==> config.mk <==
export PLATFORM = ihp-sg13g2
export DESIGN_NAME = transmission_8
export DESIGN_NICKNAME = d
export VERILOG_FILES = /design/src/rtl/transmission_pkg.sv /design/src/rtl/dmux_1n.sv /design/src/rtl/mux_n1.sv /design/src/rtl/transmission_8.sv
export SDC_FILE = /design/constraint.sdc
export NUM_CORES = 1
export LEC_CHECK = 0
export BUFFER_PORTS_ARGS = -buffer_cell sg13g2_buf_4
export CORE_AREA = 22 22 85 88
export DETAILED_ROUTE_END_ITERATION = 7
export DIE_AREA = 0 0 107 110
export PLACE_DENSITY_LB_ADDON = 0.1
export SETUP_SLACK_MARGIN = 0.5
export SYNTH_ARGS = -nofsm -noshare
export SYNTH_HDL_FRONTEND = slang
export SYNTH_HIERARCHICAL = 1
export SYNTH_SLANG_ARGS = --single-unit
==> constraint.sdc <==
create_clock -name clk -period 1.3 [get_ports clk]
set_input_delay 0.065 -clock clk [delete_from_list [all_inputs] [get_ports clk]]
set_output_delay 0.065 -clock clk [all_outputs]
set_load 0.05 [all_outputs]
==> src/rtl/transmission_pkg.sv <==
// Shared constants and types for the 8-channel MUX/DMUX transmission link.
package transmission_pkg;
  localparam int   N_CH_DEF  = 8;
  localparam int   SEL_W_DEF = 3;
  localparam logic IDLE_LVL  = 1'b1;

  typedef logic [SEL_W_DEF-1:0] ch_sel_t;
endpackage

==> src/rtl/dmux_1n.sv <==
// 1:N_CH distributor; every non-addressed output bit sits at the idle level.
module dmux_1n
  import transmission_pkg::*;
#(
  parameter int   N_CH  = N_CH_DEF,
  parameter int   SEL_W = $clog2(N_CH),
  parameter logic IDLE  = IDLE_LVL
) (
  input  logic             line,
  input  logic [SEL_W-1:0] sel,
  output logic [N_CH-1:0]  data_o
);

  always_comb begin
    data_o      = {N_CH{IDLE}};
    data_o[sel] = line;
  end

endmodule

==> src/rtl/mux_n1.sv <==
// N_CH:1 bit selector; purely combinational.
module mux_n1
  import transmission_pkg::*;
#(
  parameter int N_CH  = N_CH_DEF,
  parameter int SEL_W = $clog2(N_CH)
) (
  input  logic [N_CH-1:0]  data_i,
  input  logic [SEL_W-1:0] sel,
  output logic             line
);

  assign line = data_i[sel];

endmodule

==> src/rtl/transmission_8.sv <==
// Time-multiplexed link: iData[{A,B,C}] is carried to the same bit of oData,
// registered on clk; all other oData bits idle high.
module transmission_8
  import transmission_pkg::*;
#(
  parameter int   N_CH  = N_CH_DEF,
  parameter int   SEL_W = SEL_W_DEF,
  parameter logic IDLE  = IDLE_LVL
) (
  input  logic            clk,
  input  logic            rst,
  input  logic [N_CH-1:0] iData,
  input  logic            A,
  input  logic            B,
  input  logic            C,
  output logic [N_CH-1:0] oData
);

  ch_sel_t           sel;
  logic              line;
  logic [N_CH-1:0]   next_data;
  logic [N_CH-1:0]   odata_d;
  logic [N_CH-1:0]   odata_q;

  assign sel = {A, B, C};

  mux_n1 #(
    .N_CH  (N_CH),
    .SEL_W (SEL_W)
  ) u_mux (
    .data_i (iData),
    .sel    (sel),
    .line   (line)
  );

  dmux_1n #(
    .N_CH  (N_CH),
    .SEL_W (SEL_W),
    .IDLE  (IDLE)
  ) u_dmux (
    .line   (line),
    .sel    (sel),
    .data_o (next_data)
  );

  always_comb begin
    odata_d = next_data;
  end

  // Output register; reset forces the idle pattern even mid-stream.
  always_ff @(posedge clk) begin
    if (rst) begin
      odata_q <= {N_CH{IDLE}};
    end else begin
      odata_q <= odata_d;
    end
  end

  assign oData = odata_q;

endmodule

==> flow_metrics.tcl, run 1 <==
set metrics [dict create \
    arrival_ns 0.80 \
    period_share_pct 58.14 \
    fill_cells 287 \
    vdd_ir_drop_max_uv 1875 \
    endpoint "oData[6]" \
    setup_viol 0 \
    synth_comb_area_leader "simple AND/OR/NAND/NOR gates" \
    slew_headroom_pct 96.58 \
    grtUsageTotal_pct 1.914 \
    p_per_area_mw_per_mm2 444.5 \
    firstDrtPassIters 3 \
    yosys.area_share.simple_pct 27.08 \
    routed-wl-metal3_um 856 \
    ios 21 \
    ys_ff_latch 8 \
    antenna_left 0 \
    holdPathStages 2 \
    io_buffers 20 \
    core_area_mm2 0.004041 \
    die_h_um 110 \
    wirelength_mm 1.480 \
    topRoutingLayerUsed "Metal3" \
    overflow 0 \
    setup_tns_ns 0 \
    rsz0062_at_grt "false" \
    synth_mux_area_share_pct 13.94 \
    synth_seq_area_share_pct 57.91 \
    netlist_area_um2 676.8 \
    clk_pin_slew_ns 0.04 \
    die_area_mm2 0.01177 \
    slowest_stage "mux4_1" \
    end_kind "flop" \
    largest_reg_flops 8 \
    grt_pass1_vias 341 \
    startpoint "A" \
    antenna_found_initial 0 \
    synth_xor_area_share_pct 0 \
    drv.max_cap_violation_count 0 \
    finalCriticalPeriod_ns 0.7558 \
    cts_buffers 3 \
    status "finished, final reports clean" \
    fmax_mhz 1323 \
    ctsHtreeMaxLevel 1 \
    hold_path.class "input pin to flop" \
    p_leak_nw 190.9 \
    wl_metal2_um 623 \
    hold_slack_ns 0.1160 \
    worstPathMaxFanout 7 \
    cts-root-buf "buf_2" \
    initial_utilization_pct 16.75 \
    drv_fanout 0 \
    path_cells "buf_8 -> mux4_1 -> mux2_1 -> nor2_2 -> nand3_1 -> or2_1" \
    slew_viol_final 0 \
    final_cell_mix "buf_4 (19), or2_1 (8), dfrbpq_1 (8), tiehi (8), nand2_1 (6)" \
    synth_compound_area_share_pct 0 \
    register_area_um2 391.9 \
    vias 294 \
    synthCells 33 \
    layout_commonest_cell "buf_4" \
    nets 78 \
    path_buf_inv 1 \
    layout-drive-gt1-share_pct 39.68 \
    drc 0 \
    cp_num_cells 6 \
    hold_violations 0 \
    grt_max_degree 9 \
    critPathLaunchType "input pin" \
    cts_setup_buffers 0 \
    multi_input_area_um2 277.6 \
    crit_type "input pin to flop" \
    yosysWarnings 5 \
    area_delta_synth_final_pct 55.76 \
    ys_types 11 \
    die_w_um 107 \
    clock_sink_count 8 \
    antennaDiodeCount 0 \
    worstMarginPinSlew_ns 0.08587 \
    dr_wl_metal4_um 0 \
    critPathTopFamily "multiplexers" \
    tap_cells 0 \
    required_ns 1.34 \
    avgSynthCellArea_um2 20.51 \
    drt_iter0_markers 9 \
    grt_pass1_wl_mm 2.253 \
    wl_per_cell_um 23.49 \
    via_per_inst 4.667 \
    place.gp.congestion 0.5504 \
    clock_path_buffers 2 \
    cts_tree "built" \
    std_cell_rows 17 \
    slowest_delay_ns 0.22 \
]
-- report_power, final --
group | internal (mW) | switching (mW)
logic | 0.0382 | 0.0296
registers | 0.305 | 0.000861
clock network | 0.0455 | 0.0492
-- layer usage --
layer	global-route usage, %	vias up
Metal4	0	0
Metal2	4.044	125
Metal5	0	-
Metal1	-	169
Metal3	3.631	0
-- what timing repair did --
item	4_1_cts	5_1_grt
gates cloned	0	0
endpoints found under the setup margin	1	2
hold buffers	0	0
hold endpoints to repair	0	0
resized for setup	0	1
pin swaps	1	2
-- layout make-up --
class,instances,share of cell area [%]
tie,8,5.508
timing repair buffer,20,28.40
clock buffer,3,2.582
sequential,8,37.18
multi-input combinational,24,26.33
-- stage by stage --
step | area [um2] | power (mW) | util [%] | setup slack, ns | instances
floorplan | 727.6 | 0.3418 | - | 0.5092 | 40
global placement | 1018 | 0.3768 | 25.19 | 0.3299 | 60
detailed placement | 1018 | 0.3766 | 25.19 | 0.3260 | 60
CTS | 1045 | 0.4736 | 25.86 | 0.5033 | 63
global route | 1054 | 0.4891 | 26.09 | 0.5100 | 63
finish | 1054 | 0.4686 | 26.09 | 0.5442 | 63
-- worst min-delay path by stage --
stage	from	end	slack, ns
final	rst	oData[7]	0.12
after global routing	rst	oData[4]	0.11
after CTS	rst	oData[0]	0.11
after detailed placement	rst	oData[0]	0.28
after global placement	rst	oData[4]	0.29
after floorplan	rst	oData[6]	0.17
-- cells in the mapped netlist --
| library cell | n | area [um2] |
|---|---|---|
| nand3_1 | 2 | 18.14 |
| nor2b_1 | 2 | 18.14 |
| tiehi | 1 | 7.258 |
| nand2_1 | 6 | 43.55 |
| or2_1 | 8 | 72.58 |
| nor2b_2 | 1 | 12.70 |
| nor2_1 | 1 | 7.258 |
| mux4_1 | 2 | 76.20 |
| mux2_1 | 1 | 18.14 |
| nor2_2 | 1 | 10.89 |
| dfrbpq_1 | 8 | 391.9 |
-- logic make-up (layout without fill, tap and decap cells) --
group	after synthesis	count (layout)
buf+inv	0	23
flops	8	8
mux	3	3
other cells	1	8
simple gates	21	21
Power figures use the tool's default switching activity.
==> inputs of run 2 (changes only) <==
- clock period: 1.3 -> 0.8 ns (I/O delays scaled with it)
==> run 2 against run 1 <==
Compared with the run above: count of clock-buffer cells in the layout grew 1; largest power group unchanged; routed wire length shrank 3.6%; cell area grew 13%; critical endpoint is now oData[7].
==> flow_metrics.tcl, run 2 (same netlist as run 1, synthesis figures left out) <==
set metrics [dict create \
    wirelength_mm 1.426 \
    core_area_mm2 0.004041 \
    antenna_found_initial 0 \
    drc 0 \
    rsz0062_at_grt "true" \
    via_per_inst 4.121 \
    placed_area_mm2 0.001045 \
    worstPathMaxFanout 4 \
    drt_iter0_markers 13 \
    fin_cells 66 \
    fin_area_mm2 0.001192 \
    nets 80 \
    grt_pass1_wl_mm 2.181 \
    path_buf_inv 1 \
    end_kind "flop" \
    hold_slack_ns 0.09132 \
    worstMarginPinSlew_ns 0.1131 \
    slew_headroom_pct 95.49 \
    place_inst 62 \
    routed-wl-metal3_um 767 \
    grtUsageTotal_pct 1.860 \
    fill_cells 281 \
    antenna_left 0 \
    die_h_um 110 \
    clock_path_buffers 2 \
    arrival_ns 0.76 \
    dr_wl_metal4_um 0 \
    cts_setup_buffers 0 \
    path_cells "buf_16 -> mux4_1 -> mux2_1 -> nor2b_2 -> nand3_1 -> or2_1" \
    grt_max_degree 9 \
    vias 272 \
    grt_pass1_vias 332 \
    std_cell_rows 17 \
    final_cell_mix "buf_4 (11), or2_1 (8), dfrbpq_2 (8), tiehi (8), buf_8 (8)" \
    io_buffers 20 \
    slowest_delay_ns 0.21 \
    ios 21 \
    clk_pin_slew_ns 0.05 \
    critPathLaunchType "input pin" \
    firstDrtPassIters 2 \
    critPathTopFamily "multiplexers" \
    drv_fanout 0 \
    setup_viol 0 \
    drv.max_cap_violation_count 0 \
    initial_utilization_pct 16.75 \
    tap_cells 0 \
    vdd_ir_drop_max_uv 1509 \
    cts_buffers 3 \
    place_ws_ns -0.1181 \
    hold_path.class "input pin to flop" \
    slowest_stage "mux4_1" \
    cts_hold_buf 0 \
    p_leak_nw 185.4 \
    largest_reg_flops 8 \
    cts-root-buf "buf_2" \
    overflow 0 \
    fmax_mhz 1405 \
    p_per_area_mw_per_mm2 669.1 \
    slew_viol_final 0 \
    wl_metal2_um 658 \
    required_ns 0.84 \
    layout-drive-gt1-share_pct 53.03 \
    clock_sink_count 8 \
    status "finished, final reports clean" \
    period_share_pct 88.97 \
    die_w_um 107 \
    hold_violations 0 \
    die_area_mm2 0.01177 \
    layout_commonest_cell "buf_4" \
    antennaDiodeCount 0 \
    finalCriticalPeriod_ns 0.7118 \
    wl_per_cell_um 21.61 \
    setup_tns_ns 0 \
    cts_tree "built" \
    area_delta_synth_final_pct 76.14 \
    place.gp.congestion 0.5550 \
    ctsHtreeMaxLevel 1 \
    crit_type "input pin to flop" \
    fin_ws_ns 0.08824 \
]
==> run 2: changes by cell type in the layout (fill, tap and decap cells not counted) <==
cell      before  now
buf_4         19   11
nand2_1        6    4
dfrbpq_2       0    8
buf_1          0    3
dfrbpq_1       8    0
buf_16         0    1
buf_8          1    8
nand2_2        0    2
==> run 2: cell type report <==
class                           instances  area [um2]  share of cell area (%)
Timing Repair Buffer                   22       408.2                   34.25
Sequential cell                         8       406.4                   34.09
Multi-Input combinational cell         24       284.9                   23.90
Tie cell                                8       58.06                   4.871
Clock buffer                            4       34.47                   2.892
==> run 2: power breakdown <==
part           internal [mW]  switching (mW)
sequential             0.501         0.00274
combinational         0.0756          0.0494
clock                 0.0879          0.0810
==> run 2: per-layer routing <==
metal,up-vias,track usage [%],share of wire [%]
Metal4,0,0,0
Metal2,98,4.126,46
Metal3,0,3.376,54
Metal5,-,0,0
Metal1,174,-,-
==> run 2: stage by stage <==
| stage | total power, mW | utilization [%] |
|---|---|---|
| floorplan | 0.5596 | - |
| detailed placement | 0.6175 | 25.86 |
| CTS | 0.8041 | 29.37 |
| finish | 0.7975 | 29.50 |
| global route | 0.8253 | 29.50 |
| global placement | 0.6178 | 25.86 |
==> run 2: final timing paths <==
kind | from | end | slack (ns) | cells after the start
setup / recovery | A | oData[7] | 0.09 | 6
hold / removal | rst | oData[4] | 0.09 | 2
==> run 2: timing repair <==
item                       CTS  global route
pin swaps                    2             3
setup endpoints to repair   16            16
resized for setup           11             2
